This design was run with modified .lib files in place of the original ASAP7 PDK's. Gate delays, capacitances and power were changed (see the excerpt below), so these are not the results of the original ASAP7. The PDK's .lef, .gds and wire RC files are unchanged.

### src/rtl/sr_seq_pkg.sv
// Shared state encoding for the shift-register configuration sequencer.
package sr_seq_pkg;

  localparam int unsigned StateWidth = 3;

  localparam logic [StateWidth-1:0] StIdleCode = 3'd0;
  localparam logic [StateWidth-1:0] StWr1Code  = 3'd1;
  localparam logic [StateWidth-1:0] StW1Code   = 3'd2;
  localparam logic [StateWidth-1:0] StWr2Code  = 3'd3;
  localparam logic [StateWidth-1:0] StW2Code   = 3'd4;
  localparam logic [StateWidth-1:0] StFinCode  = 3'd5;

  typedef enum logic [StateWidth-1:0] {
    StIdle = StIdleCode,
    StWr1  = StWr1Code,
    StW1   = StW1Code,
    StWr2  = StWr2Code,
    StW2   = StW2Code,
    StFin  = StFinCode
  } sr_seq_state_e;

endpackage

### src/rtl/sr_seq_timer.sv
// Valid-wait counter: cleared before each wait, counts while enabled, flags the last allowed cycle.
module sr_seq_timer #(
  parameter int unsigned TO_WIDTH = 16
) (
  input  logic                clk_i,
  input  logic                rst_ni,
  input  logic                clr_i,
  input  logic                en_i,
  input  logic [TO_WIDTH-1:0] limit_i,
  output logic                expired_o
);

  logic [TO_WIDTH-1:0] cnt_q, cnt_d;

  always_comb begin
    cnt_d = cnt_q;
    if (clr_i) begin
      cnt_d = '0;
    end else if (en_i) begin
      cnt_d = cnt_q + 1'b1;
    end
  end

  always_ff @(posedge clk_i or negedge rst_ni) begin
    if (!rst_ni) begin
      cnt_q <= '0;
    end else begin
      cnt_q <= cnt_d;
    end
  end

  // A zero limit disables the timeout entirely.
  assign expired_o = en_i && (limit_i != '0) && (cnt_q == limit_i - 1'b1);

endmodule

### src/rtl/sr_config_sequencer.sv
// Sequences one shift-register configuration write, with optional verify/retry.
// Define SR_SEQ_VERIFY_EN to build the second write, readback compare and retry logic.
module sr_config_sequencer
  import sr_seq_pkg::*;
#(
  parameter int unsigned WIDTH      = 170,
  parameter int unsigned TO_WIDTH   = 16,
  parameter int unsigned RTRY_WIDTH = 2
) (
  input  logic                  clk_i,
  input  logic                  rst_ni,
  input  logic                  cfg_valid_i,
  output logic                  cfg_ready_o,
  input  logic [WIDTH-1:0]      cfg_data_i,
  input  logic [RTRY_WIDTH-1:0] max_retry_i,
  input  logic [TO_WIDTH-1:0]   timeout_cycles_i,
  output logic                  sr_start_o,
  output logic [WIDTH-1:0]      sr_din_o,
  input  logic                  sr_valid_i,
  input  logic [WIDTH-1:0]      sr_dout_i,
  output logic [WIDTH-1:0]      old_cfg_o,
  output logic                  done_o,
  output logic                  pass_o,
  output logic                  err_timeout_o,
  output logic                  err_mismatch_o,
  output logic [RTRY_WIDTH-1:0] retry_cnt_o
);

  sr_seq_state_e state_q, state_d;
  logic [WIDTH-1:0] pat_q, pat_d;
  logic [WIDTH-1:0] old_q, old_d;
  logic pass_q, pass_d;
  logic err_to_q, err_to_d;
  logic tmr_clr, tmr_en, tmr_expired;

`ifdef SR_SEQ_VERIFY_EN
  logic [RTRY_WIDTH-1:0] retry_q, retry_d;
  logic [RTRY_WIDTH-1:0] max_retry_q, max_retry_d;
  logic err_mm_q, err_mm_d;
`else
  logic unused_max_retry;
  assign unused_max_retry = ^max_retry_i;
`endif

  sr_seq_timer #(
    .TO_WIDTH(TO_WIDTH)
  ) u_timer (
    .clk_i    (clk_i),
    .rst_ni   (rst_ni),
    .clr_i    (tmr_clr),
    .en_i     (tmr_en),
    .limit_i  (timeout_cycles_i),
    .expired_o(tmr_expired)
  );

  always_comb begin
    state_d    = state_q;
    pat_d      = pat_q;
    old_d      = old_q;
    pass_d     = pass_q;
    err_to_d   = err_to_q;
`ifdef SR_SEQ_VERIFY_EN
    retry_d     = retry_q;
    max_retry_d = max_retry_q;
    err_mm_d    = err_mm_q;
`endif
    sr_start_o = 1'b0;
    done_o     = 1'b0;
    tmr_clr    = 1'b0;
    tmr_en     = 1'b0;

    unique case (state_q)
      StIdle: begin
        if (cfg_valid_i) begin
          pat_d    = cfg_data_i;
          pass_d   = 1'b0;
          err_to_d = 1'b0;
`ifdef SR_SEQ_VERIFY_EN
          max_retry_d = max_retry_i;
          retry_d     = '0;
          err_mm_d    = 1'b0;
`endif
          state_d  = StWr1;
        end
      end
      StWr1: begin
        sr_start_o = 1'b1;
        tmr_clr    = 1'b1;
        state_d    = StW1;
      end
      StW1: begin
        tmr_en = 1'b1;
        // A valid in the timeout cycle still counts as a valid.
        if (sr_valid_i) begin
          old_d = sr_dout_i;
`ifdef SR_SEQ_VERIFY_EN
          state_d = StWr2;
`else
          pass_d  = 1'b1;
          state_d = StFin;
`endif
        end else if (tmr_expired) begin
          err_to_d = 1'b1;
          state_d  = StFin;
        end
      end
`ifdef SR_SEQ_VERIFY_EN
      StWr2: begin
        sr_start_o = 1'b1;
        tmr_clr    = 1'b1;
        state_d    = StW2;
      end
      StW2: begin
        tmr_en = 1'b1;
        if (sr_valid_i) begin
          if (sr_dout_i == pat_q) begin
            pass_d  = 1'b1;
            state_d = StFin;
          end else if (retry_q < max_retry_q) begin
            retry_d = retry_q + 1'b1;
            state_d = StWr2;
          end else begin
            err_mm_d = 1'b1;
            state_d  = StFin;
          end
        end else if (tmr_expired) begin
          err_to_d = 1'b1;
          state_d  = StFin;
        end
      end
`endif
      StFin: begin
        done_o  = 1'b1;
        state_d = StIdle;
      end
      default: state_d = StIdle;
    endcase
  end

  always_ff @(posedge clk_i or negedge rst_ni) begin
    if (!rst_ni) begin
      state_q  <= StIdle;
      pat_q    <= '0;
      old_q    <= '0;
      pass_q   <= 1'b0;
      err_to_q <= 1'b0;
`ifdef SR_SEQ_VERIFY_EN
      retry_q     <= '0;
      max_retry_q <= '0;
      err_mm_q    <= 1'b0;
`endif
    end else begin
      state_q  <= state_d;
      pat_q    <= pat_d;
      old_q    <= old_d;
      pass_q   <= pass_d;
      err_to_q <= err_to_d;
`ifdef SR_SEQ_VERIFY_EN
      retry_q     <= retry_d;
      max_retry_q <= max_retry_d;
      err_mm_q    <= err_mm_d;
`endif
    end
  end

  assign cfg_ready_o   = (state_q == StIdle);
  assign sr_din_o      = pat_q;
  assign old_cfg_o     = old_q;
  assign pass_o        = pass_q;
  assign err_timeout_o = err_to_q;
`ifdef SR_SEQ_VERIFY_EN
  assign retry_cnt_o    = retry_q;
  assign err_mismatch_o = err_mm_q;
`else
  assign retry_cnt_o    = '0;
  assign err_mismatch_o = 1'b0;
`endif

endmodule

### config.mk
export PLATFORM = asap7
export DESIGN_NAME = sr_config_sequencer
export DESIGN_NICKNAME = d
export VERILOG_FILES = /design/src/rtl/sr_seq_pkg.sv /design/src/rtl/sr_seq_timer.sv /design/src/rtl/sr_config_sequencer.sv
export SDC_FILE = /design/constraint.sdc
export NUM_CORES = 1
export LEC_CHECK = 0
export BC_NLDM_LIB_FILES = /design/modified/asap7sc7p5t_AO_RVT_FF_nldm_211120.lib /design/modified/asap7sc7p5t_INVBUF_RVT_FF_nldm_220122.lib /design/modified/asap7sc7p5t_OA_RVT_FF_nldm_211120.lib /design/modified/asap7sc7p5t_SIMPLE_RVT_FF_nldm_211120.lib /design/modified/asap7sc7p5t_SEQ_RVT_FF_nldm_220123.lib
export BUFFER_PORTS_ARGS = -buffer_cell BUFx2_ASAP7_75t_R
export CORE_MARGIN = 1.5
export CORE_UTILIZATION = 40
export CORNER = BC
export CTS_BUF_LIST = BUFx4_ASAP7_75t_R
export CTS_CLUSTER_DIAMETER = 50
export DETAILED_ROUTE_END_ITERATION = 6
export PLACE_DENSITY = 0.68
export SYNTH_ARGS = -nofsm -noshare
export SYNTH_HDL_FRONTEND = slang
export SYNTH_SLANG_ARGS = --single-unit
### constraint.sdc
# times in ps, capacitances in fF
create_clock -name clk_i -period 450 [get_ports clk_i]
set_clock_uncertainty 5 [all_clocks]
set_input_delay 45 -clock clk_i [delete_from_list [all_inputs] [get_ports clk_i]]
set_output_delay 45 -clock clk_i [all_outputs]
set_load 5 [all_outputs]
### asap7_excerpts/config.mk
# Some lines of asap7/config.mk
# The design's config.mk overrides what is set with ?=.
export DONT_USE_CELLS          = *x1p*_ASAP7* *xp*_ASAP7*
export DONT_USE_CELLS          += SDF* ICG*
export PLACE_DENSITY ?= 0.60
export MIN_ROUTING_LAYER       ?= M2
export MIN_CLK_ROUTING_LAYER   ?= M4
export MAX_ROUTING_LAYER       ?= M7
### asap7_excerpts/tech.lef
# Some lines of asap7/lef/asap7_tech_1x_201209.lef
LAYER M1
  TYPE ROUTING ;
  DIRECTION VERTICAL ;
  PITCH 0.036 ;
  WIDTH 0.018 ;
END M1
LAYER M2
  TYPE ROUTING ;
  DIRECTION HORIZONTAL ;
  WIDTH 0.018 ;
  PITCH 0.045 0.036 ;
END M2
LAYER M3
  TYPE ROUTING ;
  DIRECTION VERTICAL ;
  PITCH 0.036 ;
  WIDTH 0.018 ;
END M3
LAYER M4
  TYPE ROUTING ;
  DIRECTION HORIZONTAL ;
  PITCH 0.048 ;
  WIDTH 0.024 ;
END M4
LAYER M5
  TYPE ROUTING ;
  DIRECTION VERTICAL ;
  PITCH 0.048 ;
  WIDTH 0.024 ;
END M5
LAYER M6
  TYPE ROUTING ;
  DIRECTION HORIZONTAL ;
  PITCH 0.064 ;
  WIDTH 0.032 ;
END M6
LAYER M7
  TYPE ROUTING ;
  DIRECTION VERTICAL ;
  PITCH 0.064 ;
  WIDTH 0.032 ;
  TYPE ROUTING ;
  DIRECTION VERTICAL ;
END M7
# Some lines of asap7/lef/asap7sc7p5t_28_R_1x_220121a.lef
SITE asap7sc7p5t
  CLASS CORE ;
  SIZE 0.054 BY 0.270 ;
END asap7sc7p5t
### asap7_excerpts/setRC.tcl
# Some lines of asap7/setRC.tcl
# Resistance in kohm and capacitance in fF, per um of wire. Final timing uses extracted values instead.
set_layer_rc -layer M2 -resistance 4.62311E-02 -capacitance 1.84542E-01
set_layer_rc -layer M3 -resistance 3.63251E-02 -capacitance 1.53955E-01
set_layer_rc -layer M4 -resistance 2.03083E-02 -capacitance 1.89434E-01
set_layer_rc -layer M5 -resistance 1.93005E-02 -capacitance 1.71593E-01
set_layer_rc -layer M6 -resistance 1.18619E-02 -capacitance 1.76146E-01
set_layer_rc -layer M7 -resistance 1.25311E-02 -capacitance 1.47030E-01
set_wire_rc -signal -resistance 3.23151E-02 -capacitance 1.73323E-01
set_wire_rc -clock -resistance 5.13971E-02 -capacitance 1.44549E-01
### asap7_excerpts/modified/cells.lib
/* modified .lib (not the original values) */
/* An excerpt, not the whole library; the values are the modified ones that the flow read. It holds,
   for a selection of cell families, the type with the most instances after synthesis of the first
   run. It also covers part of the worst setup path after synthesis of the first run. Some of that
   path's arcs have their delay table, with only the index points near the path's slews and loads.
   Of an arc's conditions, only those that set its delay on the path are kept. Further tables are
   examples, with their first few index points only. Units and nominal conditions, the same in each
   file, are given once. Other cells, attributes and tables are omitted. */
/* /design/modified/asap7sc7p5t_AO_RVT_FF_nldm_211120.lib (modified) */
library (asap7sc7p5t_AO_RVT_FF_nldm_211120) {
  delay_model : table_lookup;
  capacitive_load_unit (1,ff);
  leakage_power_unit : "1pW";
  time_unit : "1ps";
  voltage_unit : "1V";
  nom_voltage : 0.77;
  lu_table_template (delay_template_7x7_x1) {
    variable_1 : input_net_transition;
    variable_2 : total_output_net_capacitance;
  }
  power_lut_template (power_template_7x7_x1) {
    variable_1 : input_transition_time;
    variable_2 : total_output_net_capacitance;
  }
  cell (AO21x1_ASAP7_75t_R) {
    area : 0.08748;
    leakage_power () {
      value : 98.4181;
    }
    pin (Y) {
      direction : output;
      function : "(A1 * A2) + (B)";
      timing () {
        related_pin : "B";
        timing_sense : positive_unate;
        timing_type : combinational;
        when : "(!A1 * A2)";
        cell_fall (delay_template_7x7_x1) {
          index_1 ("10, 20");
          index_2 ("0.72, 1.44");
          values ( \
            "15.1347, 17.1883", \
            "17.0979, 19.172" \
          );
        }
      }
      internal_power () {
        related_pin : "B";
        when : "(!A1 * !A2)";
        rise_power (power_template_7x7_x1) {
          index_1 ("5, 10");
          index_2 ("0.72, 1.44, 2.88");
          values ( \
            "0.0847028, 0.0886876, 0.0921434", \
            "0.0806358, 0.0839147, 0.0874915" \
          );
        }
      }
    }
    pin (A1) {
      direction : input;
      capacitance : 0.613808;
    }
    pin (A2) {
      direction : input;
      capacitance : 0.627831;
    }
    pin (B) {
      direction : input;
      capacitance : 0.628118;
    }
  }
}
/* /design/modified/asap7sc7p5t_INVBUF_RVT_FF_nldm_220122.lib (modified) */
library (asap7sc7p5t_INVBUF_RVT_FF_nldm_211120) {
  lu_table_template (delay_template_7x7_x1) {
    variable_1 : input_net_transition;
    variable_2 : total_output_net_capacitance;
  }
  power_lut_template (power_template_7x7_x1) {
    variable_1 : input_transition_time;
    variable_2 : total_output_net_capacitance;
  }
  cell (BUFx2_ASAP7_75t_R) {
    area : 0.0729;
    leakage_power () {
      value : 82.6297;
    }
    pin (Y) {
      direction : output;
      function : "A";
    }
    pin (A) {
      direction : input;
      capacitance : 0.55396;
    }
  }
  cell (BUFx6f_ASAP7_75t_R) {
    area : 0.1458;
    pin (Y) {
      direction : output;
      function : "A";
      timing () {
        related_pin : "A";
        timing_sense : positive_unate;
        timing_type : combinational;
        cell_fall (delay_template_7x7_x1) {
          index_1 ("5, 10, 20, 40");
          index_2 ("2.88, 5.76, 11.52");
          values ( \
            "10.9624, 12.4954, 15.0717", \
            "12.5632, 14.0851, 16.6803", \
            "15.4542, 16.9996, 19.5473", \
            "19.6034, 21.2346, 23.9004" \
          );
        }
      }
    }
    pin (A) {
      direction : input;
      capacitance : 1.27983;
    }
  }
  cell (INVx1_ASAP7_75t_R) {
    area : 0.04374;
    leakage_power () {
      value : 46.9673;
    }
    pin (Y) {
      direction : output;
      function : "!A";
      timing () {
        related_pin : "A";
        timing_sense : negative_unate;
        timing_type : combinational;
        cell_rise (delay_template_7x7_x1) {
          index_1 ("5, 10");
          index_2 ("0.72, 1.44, 2.88");
          values ( \
            "6.79544, 9.37931, 14.439", \
            "8.72925, 11.5796, 16.6164" \
          );
        }
      }
      internal_power () {
        related_pin : "A";
        rise_power (power_template_7x7_x1) {
          index_1 ("5, 10");
          index_2 ("0.72, 1.44");
          values ( \
            "0.16392, 0.168822", \
            "0.157827, 0.160777" \
          );
        }
      }
    }
    pin (A) {
      direction : input;
      capacitance : 0.574321;
    }
  }
}
/* /design/modified/asap7sc7p5t_OA_RVT_FF_nldm_211120.lib (modified) */
library (asap7sc7p5t_OA_RVT_FF_nldm_211120) {
  lu_table_template (delay_template_7x7_x1) {
    variable_1 : input_net_transition;
    variable_2 : total_output_net_capacitance;
  }
  cell (OA211x2_ASAP7_75t_R) {
    area : 0.11664;
    leakage_power () {
      value : 201.062;
    }
    pin (Y) {
      direction : output;
      function : "(A1 * B * C) + (A2 * B * C)";
      timing () {
        related_pin : "B";
        timing_sense : positive_unate;
        timing_type : combinational;
        when : "(A1 * A2 * C)";
        cell_fall (delay_template_7x7_x1) {
          index_1 ("10, 20");
          index_2 ("1.44, 2.88, 5.76");
          values ( \
            "40.1887, 44.4445, 51.2283", \
            "44.8177, 49.0796, 55.866" \
          );
        }
      }
    }
    pin (A1) {
      direction : input;
      capacitance : 0.595283;
    }
    pin (A2) {
      direction : input;
      capacitance : 0.627461;
    }
    pin (B) {
      direction : input;
      capacitance : 0.480719;
    }
    pin (C) {
      direction : input;
      capacitance : 0.491987;
    }
  }
  cell (OAI22x1_ASAP7_75t_R) {
    area : 0.1458;
    pin (Y) {
      direction : output;
      function : "(!A1 * !A2) + (!B1 * !B2)";
      timing () {
        related_pin : "B1";
        timing_sense : negative_unate;
        timing_type : combinational;
        when : "(A1 * A2 * !B2)";
        cell_rise (delay_template_7x7_x1) {
          index_1 ("20, 40");
          index_2 ("0.72, 1.44, 2.88");
          values ( \
            "18.1802, 21.2606, 26.9082", \
            "22.6353, 26.3348, 32.9404" \
          );
        }
      }
    }
    pin (A1) {
      direction : input;
      capacitance : 1.3174;
    }
    pin (A2) {
      direction : input;
      capacitance : 1.46871;
    }
    pin (B1) {
      direction : input;
      capacitance : 1.21483;
    }
    pin (B2) {
      direction : input;
      capacitance : 1.37419;
    }
  }
}
/* /design/modified/asap7sc7p5t_SIMPLE_RVT_FF_nldm_211120.lib (modified) */
library (asap7sc7p5t_SIMPLE_RVT_FF_nldm_250407) {
  lu_table_template (delay_template_7x7) {
    variable_1 : input_net_transition;
    variable_2 : total_output_net_capacitance;
  }
  cell (AND2x2_ASAP7_75t_R) {
    area : 0.08748;
    cell_leakage_power : 133.429;
    leakage_power () {
      value : 133.429;
    }
    pin (Y) {
      direction : output;
      function : "(A * B)";
      timing () {
        related_pin : "A";
        timing_sense : positive_unate;
        timing_type : combinational;
        cell_rise (delay_template_7x7) {
          index_1 ("5, 10");
          index_2 ("1.44, 2.88");
          values ( \
            "14.5132, 16.9983", \
            "15.4819, 17.9646" \
          );
        }
      }
    }
    pin (A) {
      direction : input;
      capacitance : 0.616424;
    }
    pin (B) {
      direction : input;
      capacitance : 0.628942;
    }
  }
  cell (NAND3x1_ASAP7_75t_R) {
    area : 0.16038;
    cell_leakage_power : 157.195;
    leakage_power () {
      value : 157.195;
    }
    pin (Y) {
      direction : output;
      function : "(!A) + (!B) + (!C)";
      timing () {
        related_pin : "A";
        timing_sense : negative_unate;
        timing_type : combinational;
        cell_rise (delay_template_7x7) {
          index_1 ("5, 10, 20");
          index_2 ("0.72, 1.44");
          values ( \
            "6.70183, 8.72954", \
            "8.20525, 10.1842", \
            "10.5204, 13.0349" \
          );
        }
      }
    }
    pin (A) {
      direction : input;
      capacitance : 1.29282;
    }
    pin (B) {
      direction : input;
      capacitance : 1.25758;
    }
    pin (C) {
      direction : input;
      capacitance : 1.2134;
    }
  }
  cell (NOR2x1_ASAP7_75t_R) {
    area : 0.08748;
    cell_leakage_power : 83.0299;
    leakage_power () {
      value : 83.0299;
    }
    pin (Y) {
      direction : output;
      function : "(!A * !B)";
      timing () {
        related_pin : "A";
        timing_sense : negative_unate;
        timing_type : combinational;
        cell_rise (delay_template_7x7) {
          index_1 ("5, 10");
          index_2 ("0.72, 1.44");
          values ( \
            "6.0407, 7.72253", \
            "7.12574, 8.86125" \
          );
        }
      }
    }
    pin (A) {
      direction : input;
      capacitance : 1.15481;
    }
    pin (B) {
      direction : input;
      capacitance : 1.17044;
    }
  }
  cell (OR3x1_ASAP7_75t_R) {
    area : 0.08748;
    cell_leakage_power : 126.684;
    leakage_power () {
      value : 126.684;
    }
    pin (Y) {
      direction : output;
      function : "(A) + (B) + (C)";
    }
    pin (A) {
      direction : input;
      capacitance : 0.777897;
    }
    pin (B) {
      direction : input;
      capacitance : 0.729693;
    }
    pin (C) {
      direction : input;
      capacitance : 0.769059;
    }
  }
  cell (OR5x1_ASAP7_75t_R) {
    area : 0.11664;
    pin (Y) {
      direction : output;
      function : "(A) + (B) + (C) + (D) + (E)";
      timing () {
        related_pin : "B";
        timing_sense : positive_unate;
        timing_type : combinational;
        cell_fall (delay_template_7x7) {
          index_1 ("5, 10, 20, 40");
          index_2 ("0.72, 1.44");
          values ( \
            "34.2476, 38.1899", \
            "35.4335, 39.3647", \
            "38.0005, 41.9351", \
            "43.0263, 47.0147" \
          );
        }
      }
    }
    pin (A) {
      direction : input;
      capacitance : 0.675135;
    }
    pin (B) {
      direction : input;
      capacitance : 0.621749;
    }
    pin (C) {
      direction : input;
      capacitance : 0.619364;
    }
    pin (D) {
      direction : input;
      capacitance : 0.619847;
    }
    pin (E) {
      direction : input;
      capacitance : 0.668362;
    }
  }
  cell (TIEHIx1_ASAP7_75t_R) {
    area : 0.04374;
    cell_leakage_power : 0.78701;
    leakage_power () {
      value : 0.78701;
    }
    pin (H) {
      direction : output;
      function : "1";
    }
  }
  cell (XNOR2x2_ASAP7_75t_R) {
    area : 0.16038;
    cell_leakage_power : 186.782;
    leakage_power () {
      value : 186.782;
    }
    pin (Y) {
      direction : output;
      function : "(A * B) + (!A * !B)";
      timing () {
        related_pin : "A";
        timing_sense : non_unate;
        timing_type : combinational;
        cell_rise (delay_template_7x7) {
          index_1 ("5, 10, 20");
          index_2 ("1.44, 2.88, 5.76");
          values ( \
            "22.1868, 24.6129, 28.9686", \
            "23.423, 25.8549, 30.2063", \
            "25.5868, 28.0156, 32.3782" \
          );
        }
      }
    }
    pin (A) {
      direction : input;
      capacitance : 1.32033;
    }
    pin (B) {
      direction : input;
      capacitance : 1.23749;
    }
  }
}
/* /design/modified/asap7sc7p5t_SEQ_RVT_FF_nldm_220123.lib (modified) */
library (asap7sc7p5t_SEQ_RVT_FF_nldm_220123) {
  lu_table_template (delay_template_7x7) {
    variable_1 : input_net_transition;
    variable_2 : total_output_net_capacitance;
  }
  power_lut_template (passive_power_template_7x1) {
    variable_1 : input_transition_time;
  }
  cell (DFFASRHQNx1_ASAP7_75t_R) {
    area : 0.37908;
    leakage_power () {
      value : 194.484;
    }
    pin (QN) {
      direction : output;
      function : "IQN";
      timing () {
        related_pin : "CLK";
        timing_sense : non_unate;
        timing_type : rising_edge;
        cell_rise (delay_template_7x7) {
          index_1 ("5, 10");
          index_2 ("0.72, 1.44, 2.88");
          values ( \
            "38.0522, 41.6901, 47.6946", \
            "39.6128, 43.261, 49.2684" \
          );
        }
      }
    }
    pin (CLK) {
      direction : input;
      capacitance : 0.49812;
      internal_power () {
        when : "(!D * !RESETN * !SETN * !QN)";
        rise_power (passive_power_template_7x1) {
          index_1 ("5, 10, 20");
          values ( \
            "0.30774, 0.303287, 0.298974" \
          );
        }
      }
    }
    pin (D) {
      direction : input;
      capacitance : 0.617195;
    }
    pin (RESETN) {
      direction : input;
      capacitance : 0.79488;
    }
    pin (SETN) {
      direction : input;
      capacitance : 1.15282;
    }
    ff (IQN,IQNN) {
      clear : "!SETN";
      clocked_on : "CLK";
      next_state : "!D";
      preset : "!RESETN";
    }
  }
}
Results with the modified .lib:
# Cells and area after synthesis of the first run, for the excerpt's cell types
[synth_cells_by_type] cell="INVx1" n=370 area_um2=16.184
[synth_cells_by_type] cell="DFFASRHQNx1" n=361 area_um2=136.848
[synth_cells_by_type] cell="AO21x1" n=356 area_um2=31.143
[synth_cells_by_type] cell="NOR2x1" n=181 area_um2=15.834
[synth_cells_by_type] cell="AND2x2" n=175 area_um2=15.309
[synth_cells_by_type] cell="BUFx2" n=87 area_um2=6.342
[synth_cells_by_type] cell="OR3x1" n=23 area_um2=2.012
[synth_cells_by_type] cell="XNOR2x2" n=17 area_um2=2.726
[synth_cells_by_type] cell="OA211x2" n=9 area_um2=1.050
[synth_cells_by_type] cell="NAND3x1" n=3 area_um2=0.481
[synth_cells_by_type] cell="OR5x1" n=3 area_um2=0.350
[synth_cells_by_type] cell="BUFx6f" n=2 area_um2=0.292
[synth_cells_by_type] cell="OAI22x1" n=1 area_um2=0.146
[synth_cells_by_type] cell="TIEHIx1" n=1 area_um2=0.044
[synth_cells_by_type] cell="other types (16)" n=52 area_um2=5.715
[synth_cells_by_type] cell="all cells" n=1641 area_um2=234.476

# Cell delays on the worst setup path before layout of the first run
# Ideal clock, no wire load.
[synth_path_start] path_type="input to register" input_arrival_ps=45.0
[synth_path_arcs] cell="BUFx6f" pins="A -> Y" edge_in_out="fall -> fall" input_transition_ps=0.0 output_load_fF=5.46 cell_delay_ps=10.7
[synth_path_arcs] cell="OR4x1" pins="C -> Y" edge_in_out="fall -> fall" input_transition_ps=7.5 output_load_fF=1.28 cell_delay_ps=34.3
[synth_path_arcs] cell="BUFx6f" pins="A -> Y" edge_in_out="fall -> fall" input_transition_ps=15.9 output_load_fF=8.59 cell_delay_ps=17.1
[synth_path_arcs] cell="OR5x1" pins="B -> Y" edge_in_out="fall -> fall" input_transition_ps=10.2 output_load_fF=0.47 cell_delay_ps=34.1
[synth_path_arcs] cell="OA211x2" pins="B -> Y" edge_in_out="fall -> fall" input_transition_ps=12.6 output_load_fF=0.63 cell_delay_ps=39.0
[synth_path_arcs] cell="AO21x1" pins="B -> Y" edge_in_out="fall -> fall" input_transition_ps=13.6 output_load_fF=0.67 cell_delay_ps=15.7
[synth_path_arcs] cell="OR5x2" pins="A -> Y" edge_in_out="fall -> fall" input_transition_ps=6.9 output_load_fF=4.59 cell_delay_ps=49.0
[synth_path_arcs] cell="OAI22x1" pins="B1 -> Y" edge_in_out="fall -> rise" input_transition_ps=28.0 output_load_fF=0.62 cell_delay_ps=19.5
[synth_capture] arrival_time_ps=264.5 t_required_ps=427.7 slack_ps=163.2

Results with the modified .lib:
==> impl_metrics.env, run 1 <==
export IMPL_outcome="completed"
export IMPL_drive_above_1_share_pct=54.90
export IMPL_slowest_delay_ps=66
export IMPL_ys_top_cells_by_area="DFFASRHQNx1 (58%), AO21x1 (13%), INVx1 (6.9%)"
export IMPL_io_pins=710
export IMPL_power_density_nw_per_um2=17710
export IMPL_nets=4079
export IMPL_syn_instance_count=1641
export IMPL_start_kind="flop"
export IMPL_rsz0062_at_grt="no"
export IMPL_cts_root_buf="BUFx4"
export IMPL_grt_ovfl_total=0
export IMPL_path_clk_slew_ps=13
export IMPL_firstDrtPassIters=4
export IMPL_via_per_inst=6.036
export IMPL_yosysWarnings=1
export IMPL_drc=0
export IMPL_h_tree_depth=3
export IMPL_num_vias=23744
export IMPL_drt_iter0_drc=661
export IMPL_path_cells="AND3x1 -> AND2x6 -> BUFx6f -> NOR2x1 -> AO21x1 -> BUFx2"
export IMPL_wl_m3_um=3979
export IMPL_finalCriticalPeriod_ps=339.0
export IMPL_cts_tree="built"
export IMPL_die_height_um=27.21
export IMPL_min_period_over_period_pct=75.33
export IMPL_die_x_um=27.21
export IMPL_fmax_mhz=2950
export IMPL_path_delay_family="simple AND/OR/NAND/NOR gates"
export IMPL_wl_m2_um=2301
export IMPL_worstPathRequired_ps=499
export IMPL_ys_seq_area_share_pct=58.36
export IMPL_rows=89
export IMPL_avgSynthCellArea_sq_um=0.1429
export IMPL_total_power_uw=6854
export IMPL_clk_latency_ps=69
export IMPL_synth_distinct_cells=30
export IMPL_drv_slew=0
export IMPL_gr_usage_all_layers_pct=11.94
export IMPL_layoutNonFillerInstCount=3934
export IMPL_cp_slowest_cell="DFFASRHQNx1"
export IMPL_worst_pin_slew_ps=248.7
export IMPL_critPathMaxFanout=86
export IMPL_dp_slack_ps=118.8
export IMPL_end_kind="flop"
export IMPL_wl_per_cell_um=2.107
export IMPL_place_hpwl_um=5265
export IMPL_hold_viol_final=0
export IMPL_postCtsHoldBufs=585
export IMPL_area_growth_syn_to_layout_pct=65.05
export IMPL_postCtsResizedCells=0
export IMPL_maxSlewHeadroom_pct=22.28
export IMPL_io_buffers=704
export IMPL_cp_num_buf_inv=2
export IMPL_hold_slack_ps=4.559
export IMPL_dp_cells=2813
export IMPL_drt_total_wl_um=8287
export IMPL_vdd_drop_max_mv=4.933
export IMPL_cts_made_buffers=66
export IMPL_hold_class="primary input to flop"
export IMPL_tns_ps=0
export IMPL_yosysTopAreaCell="DFFASRHQNx1"
export IMPL_gp_congestion=0.5922
export IMPL_crit_arrival_ps=388
export IMPL_diodes=0
export IMPL_grt_pass1_vias=20465
export IMPL_syn_area_sq_um=234.5
export IMPL_die_area_sq_um=740.4
export IMPL_cts_setup_buffers=0
export IMPL_grt_pass1_wl_um=11160
export IMPL_drv_cap=0
export IMPL_antenna_left=0
export IMPL_crit_type="flop to flop"
export IMPL_grt_max_degree=89
export IMPL_worst_slack_ps=111.0
export IMPL_setup_viol_count_final=0
export IMPL_start_util_pct=40.33
export IMPL_wl_m4_um=1272
export IMPL_max_clock_path_buffers=3
export IMPL_synth_seq_cells=361
export IMPL_clock_sinks=361
export IMPL_p_leak_uw=0.2078
export IMPL_synth_top_area_share_pct=58.36
export IMPL_core_area_sq_um=581.3
-- where the power goes --
| part | switching, uW | internal [uW] |
|---|---|---|
| sequential | 305 | 1800 |
| combinational | 2320 | 1610 |
| clock | 443 | 380 |
-- flip-flops by register name (all words and copies together), names as in the netlist --
| signal | cells |
|---|---|
| old_cfg_o | 170 |
| sr_din_o | 170 |
| u_timer.cnt_q | 16 |
| state_q | 3 |
| err_timeout_o | 1 |
| pass_o | 1 |
-- path summary, 6_finish.rpt --
kind | start | end | slack [ps] | cells after the start
max in group asynchronous | rst_ni | sr_din_o[24] | 311 | 4
hold / removal | sr_dout_i[147] | old_cfg_o[147] | 5 | 4
setup reg to reg | state_q[1] | sr_din_o[94] | 111 | 6
min in group asynchronous | rst_ni | old_cfg_o[60] | 8 | 3
hold reg to reg | pass_o | pass_o | 40 | 1
setup / recovery | state_q[1] | sr_din_o[94] | 111 | 6
-- layout make-up --
cell class	count	area, sq um
clock buffers	103	10.51
clock inverters	4	0.2333
fillers	2496	194.3
inverters	370	16.18
multi-input cells	819	74.91
flip-flops and latches	361	136.8
well taps	178	5.190
tie cells	364	15.92
repair buffers	1735	127.2
-- cells in the final DEF, fill, tap and decap left out, types with 4 or more instances in the layout --
master | Yosys | layout
OR3x1 | 23 | 22
NOR2x1 | 181 | 181
OR2x2 | 10 | 10
DFFASRHQNx1 | 361 | 361
INVx1 | 370 | 370
BUFx6f | 2 | 8
BUFx3 | 0 | 10
AND2x2 | 175 | 173
BUFx4 | 0 | 103
AND3x1 | 10 | 10
BUFx2 | 87 | 1717
AO21x1 | 356 | 356
OA211x2 | 9 | 9
XOR2x2 | 4 | 4
OAI21x1 | 6 | 6
INVx2 | 0 | 4
XNOR2x2 | 17 | 17
TIEHIx1 | 1 | 361
OR4x1 | 6 | 6
-- stage by stage --
stage               util [%]  cell area [sq um]
floorplan                  -              250.3
global placement       52.01              302.3
detailed placement     52.01              302.3
CTS                    61.19              355.7
global route           66.57              387.0
finish                 66.57              387.0
-- cells by family after synthesis --
group / after synthesis / synth area share [%]
buffers and inverters: 459 / 9.731
and+or+nand+nor: 419 / 15.92
AOI/OAI and AO/OA: 378 / 14.43
DFF: 361 / 58.36
xor gates and xnor gates: 22 / 1.511
other: 2 / 0.03731
-- per-layer routing --
| metal | part of all wire [%] | vias up | global-route usage [%] |
|---|---|---|---|
| M4 | 15 | 595 | 6.524 |
| M5 | 8.7 | 8 | 6.738 |
| M7 | 0 | - | 0 |
| M6 | 0.097 | 0 | 0 |
| M1 | - | 8746 | - |
| M2 | 28 | 12207 | 22.57 |
| M3 | 48 | 2188 | 23.40 |
-- synth_stat cells, drive strengths merged --
cell         n
NAND3        3
XOR2         4
OA211        9
INV        370
XNOR2       18
NOR3         3
BUF         89
DFFASRHQN  361
OR2         10
OAI21        6
OA21         1
TIEHI        1
OAI22        1
AND2       175
OR5          4
OA22         1
AND3        10
AO21       356
AOI211       1
NOR2       181
OR4          7
TIELO        1
OR3         23
NAND2        3
AO32         2
AO221        1
-- worst register-to-register path: cells and delay by family, from the launching register on --
kind                   cells  stage delay [ps]
buffers and inverters      2              135
AND/OR/NAND/NOR            3              103
flip-flops                 1               66
AO/OA/AOI/OAI              1               15
(Power assumes the default switching activity.)
==> inputs of run 2 (changes only) <==
clock period = 330 ps   (was 450 ps; I/O delays follow)
Results with the modified .lib:
==> run 2 against run 1 <==
Non-clock buffer count rose by 295; first-iteration DRC count rose by 2.1%; via count rose by 10%; critical path type is now flop to output pin; largest cell class is now buffers; register-to-register slack got worse by 51 ps; critical path depth fell by 2; worst setup slack got worse by 87 ps; combinational power rose by 40%; critical endpoint is now sr_start_o; sequential share of layout area fell by 1.9 points; cell area rose by 5.6%; core utilization rose by 3.7 points; sequential power rose by 38%; hold slack got worse by 1.0 ps.
==> impl_metrics.env, run 2 (synthesis gave the netlist of run 1 again) <==
export IMPL_grt_pass1_wl_um=11230
export IMPL_firstDrtPassIters=4
export IMPL_drc=0
export IMPL_wl_m4_um=1471
export IMPL_worstReg2RegStart="u_timer.cnt_q[1]"
export IMPL_final_common_cell="BUFx2"
export IMPL_cts_made_buffers=67
export IMPL_gr_usage_all_layers_pct=12.00
export IMPL_hold_class="primary input to flop"
export IMPL_grt_pass1_vias=20580
export IMPL_p_leak_uw=0.2208
export IMPL_hold_viol_final=0
export IMPL_die_x_um=27.21
export IMPL_setup_viol_count_final=0
export IMPL_min_period_over_period_pct=92.66
export IMPL_rows=89
export IMPL_endpoint="sr_start_o"
export IMPL_min_from="sr_dout_i[24]"
export IMPL_antenna_left=0
export IMPL_io_buffers=704
export IMPL_dp_cells=2827
export IMPL_nets=4375
export IMPL_clk_latency_ps=69
export IMPL_area_growth_syn_to_layout_pct=74.32
export IMPL_wl_m2_um=2449
export IMPL_fin_area_sq_um=408.7
export IMPL_path_cells="INVx1 -> OR3x1 -> INVx1 -> BUFx2"
export IMPL_clock_sinks=361
export IMPL_worstPathRequired_ps=292
export IMPL_final_cell_mix="BUFx2 (1998), INVx1 (370), DFFASRHQNx1 (361), TIEHIx1 (361), AO21x1 (356)"
export IMPL_die_area_sq_um=740.4
export IMPL_h_tree_depth=3
export IMPL_cts_root_buf="BUFx4"
export IMPL_via_per_inst=6.196
export IMPL_grt_ovfl_total=0
export IMPL_cts_tree="built"
export IMPL_finalCriticalPeriod_ps=305.8
export IMPL_io_pins=710
export IMPL_max_clock_path_buffers=3
export IMPL_ff2ff_path_depth=6
export IMPL_dpl_cell_area_sq_um=303.6
export IMPL_path_common_cell="INVx1"
export IMPL_core_area_sq_um=581.3
export IMPL_place_hpwl_um=5377
export IMPL_num_vias=26209
export IMPL_maxSlewHeadroom_pct=11.64
export IMPL_drive_above_1_share_pct=58.19
export IMPL_drv_cap=0
export IMPL_start_kind="flop"
export IMPL_r2r_slack_ps=60
export IMPL_layoutNonFillerInstCount=4230
export IMPL_fmax_mhz=3270
export IMPL_worst_slack_ps=24.23
export IMPL_tns_ps=0
export IMPL_gp_congestion=0.5860
export IMPL_nFillCells=2148
export IMPL_slowest_delay_ps=66
export IMPL_total_power_uw=9521
export IMPL_path_clk_slew_ps=14
export IMPL_die_height_um=27.21
export IMPL_cp_slowest_cell="DFFASRHQNx1"
export IMPL_rr_endpoint="err_timeout_o"
export IMPL_end_kind="output pin"
export IMPL_start_util_pct=40.33
export IMPL_crit_path_start="state_q[1]"
export IMPL_diodes=0
export IMPL_critPathMaxFanout=13
export IMPL_outcome="completed"
export IMPL_vdd_drop_max_mv=6.567
export IMPL_wl_per_cell_um=2.194
export IMPL_wl_m3_um=4625
export IMPL_drt_total_wl_um=9279
export IMPL_crit_arrival_ps=268
export IMPL_drv_slew=0
export IMPL_rsz0062_at_grt="no"
export IMPL_drt_iter0_drc=675
export IMPL_grt_max_degree=68
export IMPL_crit_type="flop to output pin"
export IMPL_dp_slack_ps=32.32
export IMPL_power_density_nw_per_um2=23290
export IMPL_worst_pin_slew_ps=282.7
-- run 2: report_power, final --
group	leakage, uW	switching (uW)	total, uW	internal (uW)
Combinational	0.171	3260	5500	2240
Clock	0.00770	619	1130	513
Sequential	0.0417	434	2890	2450
Total	0.221	4310	9520	5210
-- run 2: worst max-delay path, delay by kind of cell, from the launching register on --
kind          cells  cell delay [ps]
simple gates      1               56
buf+inv           3               74
flops             1               66
-- run 2: layout make-up --
class | count | area (sq um) | share of cell area (%)
Timing Repair Buffer | 2030 | 148.9 | 36.43
Sequential cell | 361 | 136.8 | 33.48
Multi-Input combinational cell | 819 | 74.91 | 18.33
Inverter | 370 | 16.18 | 3.959
Tie cell | 364 | 15.92 | 3.895
Clock buffer | 101 | 10.31 | 2.522
Tap cell | 178 | 5.190 | 1.270
Clock inverter | 7 | 0.4520 | 0.1106
-- run 2: per-stage QoR --
stage / hold slack (ps) / util (%)
finish: 3.535 / 70.31
detailed placement: 30.87 / 52.22
CTS: -35.48 / 61.46
floorplan: 10.59 / -
global placement: 30.83 / 52.22
global route: -2.647 / 70.31
-- run 2: worst min path at each step --
stage	end	slack [ps]	cells after the start
6_report	old_cfg_o[24]	4	5
5_1_grt	sr_din_o[86]	-3	5
4_1_cts	old_cfg_o[39]	-35	2
3_5_place_dp	old_cfg_o[131]	31	1
3_3_place_gp	old_cfg_o[131]	31	1
2_1_floorplan	err_timeout_o	11	0
-- run 2: repair_timing --
action,4_1_cts,5_1_grt
gates resized for setup,0,0
endpoints found under the hold margin,410,342
setup endpoints to repair,0,0
setup buffers,0,0
hold buffers,589,706
-- run 2: metal layers --
layer,vias up,GRT usage (%),share of wire [%]
M7,-,0,0.043
M6,2,0,0.011
M5,4,6.695,7.8
M4,651,6.091,16
M3,2824,23.70,50
M2,13389,22.96,26
M1,9339,-,-
==> inputs of run 3 (changes only) <==
CTS_BUF_LIST = BUFx8_ASAP7_75t_R   (was BUFx4_ASAP7_75t_R)
clock period = 290 ps   (was 330 ps; I/O delays follow)
Results with the modified .lib:
==> run 3 against run 2 <==
Register-to-register slack got worse by 30 ps; highest routed layer unchanged; core utilization fell by 3.3 points; sequential share of layout area is 1.6 points higher.
==> impl_metrics.env, run 3 (synthesis gave the netlist of run 1 again) <==
export IMPL_outcome="completed"
export IMPL_grt_pass1_wl_um=11160
export IMPL_fmax_mhz=3634
export IMPL_crit_type="flop to output pin"
export IMPL_rows=89
export IMPL_cts_made_buffers=44
export IMPL_place_hpwl_um=5418
export IMPL_utilization_pct=67.02
export IMPL_drive_above_1_share_pct=54.45
export IMPL_cts_root_buf="BUFx8"
export IMPL_wl_m2_um=2339
export IMPL_drt_iter0_drc=508
export IMPL_max_clock_path_buffers=3
export IMPL_end_kind="output pin"
export IMPL_power_density_nw_per_um2=27290
export IMPL_clock_sinks=361
export IMPL_clk_latency_ps=60
export IMPL_finalCriticalPeriod_ps=275.1
export IMPL_dpl_cell_area_sq_um=305.0
export IMPL_hold_class="primary input to flop"
export IMPL_diodes=0
export IMPL_wl_per_cell_um=2.081
export IMPL_grt_ovfl_total=0
export IMPL_drv_cap=0
export IMPL_critPathMaxFanout=13
export IMPL_min_period_over_period_pct=94.88
export IMPL_total_power_uw=10630
export IMPL_nFillCells=2447
export IMPL_p_leak_uw=0.2115
export IMPL_final_cell_mix="BUFx2 (1727), INVx1 (387), DFFASRHQNx1 (361), TIEHIx1 (361), AO21x1 (356)"
export IMPL_die_x_um=27.21
export IMPL_firstDrtPassIters=4
export IMPL_start_kind="flop"
export IMPL_nets=4091
export IMPL_fin_area_sq_um=389.6
export IMPL_maxSlewHeadroom_pct=28.62
export IMPL_wl_m3_um=3970
export IMPL_wl_m4_um=1186
export IMPL_setup_viol_count_final=0
export IMPL_cts_setup_buffers=0
export IMPL_worst_pin_slew_ps=228.4
export IMPL_final_common_cell="BUFx2"
export IMPL_grt_max_degree=82
export IMPL_drt_total_wl_um=8183
export IMPL_num_vias=23630
export IMPL_hold_viol_final=0
export IMPL_rsz0062_at_grt="no"
export IMPL_drc=0
export IMPL_via_per_inst=6.010
export IMPL_vdd_drop_max_mv=7.025
export IMPL_start_util_pct=40.33
export IMPL_worstPathRequired_ps=256
export IMPL_die_area_sq_um=740.4
export IMPL_core_area_sq_um=581.3
export IMPL_io_pins=710
export IMPL_path_clk_slew_ps=10
export IMPL_area_growth_syn_to_layout_pct=66.15
export IMPL_gp_congestion=0.5887
export IMPL_gr_usage_all_layers_pct=11.88
export IMPL_crit_arrival_ps=241
export IMPL_tns_ps=0
export IMPL_die_height_um=27.21
export IMPL_h_tree_depth=2
export IMPL_grt_pass1_vias=20210
export IMPL_antenna_left=0
export IMPL_io_buffers=704
export IMPL_drv_slew=0
export IMPL_cts_tree="built"
[run 3: worst paths after layout]
| kind | start | endpoint | slack (ps) | depth (start not counted) |
|---|---|---|---|---|
| min reg2reg | pass_o | pass_o | 39 | 1 |
| min | cfg_valid_i | state_q[0] | 5 | 5 |
| min in group asynchronous | rst_ni | old_cfg_o[28] | 11 | 4 |
| max | state_q[1] | sr_start_o | 15 | 4 |
| max reg2reg | u_timer.cnt_q[2] | u_timer.cnt_q[15] | 30 | 6 |
| max in group asynchronous | rst_ni | err_timeout_o | 184 | 4 |
[run 3: metrics by stage]
step	worst slack (ps)	hold slack, ps	cells
after detailed placement	9.066	29.17	2837
after CTS	9.104	-28.22	3490
after global routing	0.2628	2.003	3932
after global placement	10.47	29.19	2837
after floorplan	19.22	6.590	2003
final	14.85	4.841	3932
[run 3: layout make-up]
| type | count | area, sq um | area share, % |
|---|---|---|---|
| inverter | 370 | 16.18 | 4.154 |
| tie | 364 | 15.92 | 4.087 |
| tap | 178 | 5.190 | 1.332 |
| sequential | 361 | 136.8 | 35.13 |
| multi-input combinational | 819 | 74.93 | 19.23 |
| clock buffer | 51 | 8.923 | 2.290 |
| clock inverter | 20 | 0.9769 | 0.2507 |
| timing repair buffer | 1769 | 130.6 | 33.53 |
[run 3: what timing repair did]
action,4_1_cts,5_1_grt
resized for setup,1,0
endpoints found under the setup margin,1,0
endpoints found under the hold margin,409,149
hold buffers,582,442
[run 3: layer usage]
| metal | vias to the layer above | track usage, % | part of all wire [%] |
|---|---|---|---|
| M7 | - | 0 | 0.024 |
| M6 | 2 | 0 | 0.049 |
| M5 | 6 | 5.699 | 8.3 |
| M4 | 573 | 5.809 | 14 |
| M3 | 2135 | 24.19 | 49 |
| M2 | 12157 | 22.87 | 29 |
| M1 | 8757 | - | - |
[run 3: critical path, stage by stage, from the launching register on]
cell and delay, ps:
DFFASRHQNx1 65, INVx1 15, OR3x2 49, INVx1 26, BUFx2 24
[run 3: power by group]
| group | switching, uW | leakage, uW | internal [uW] |
|---|---|---|---|
| clock | 664 | 0.00801 | 572 |
| sequential | 466 | 0.0417 | 2790 |
| combinational | 3620 | 0.162 | 2520 |
| total | 4750 | 0.212 | 5890 |
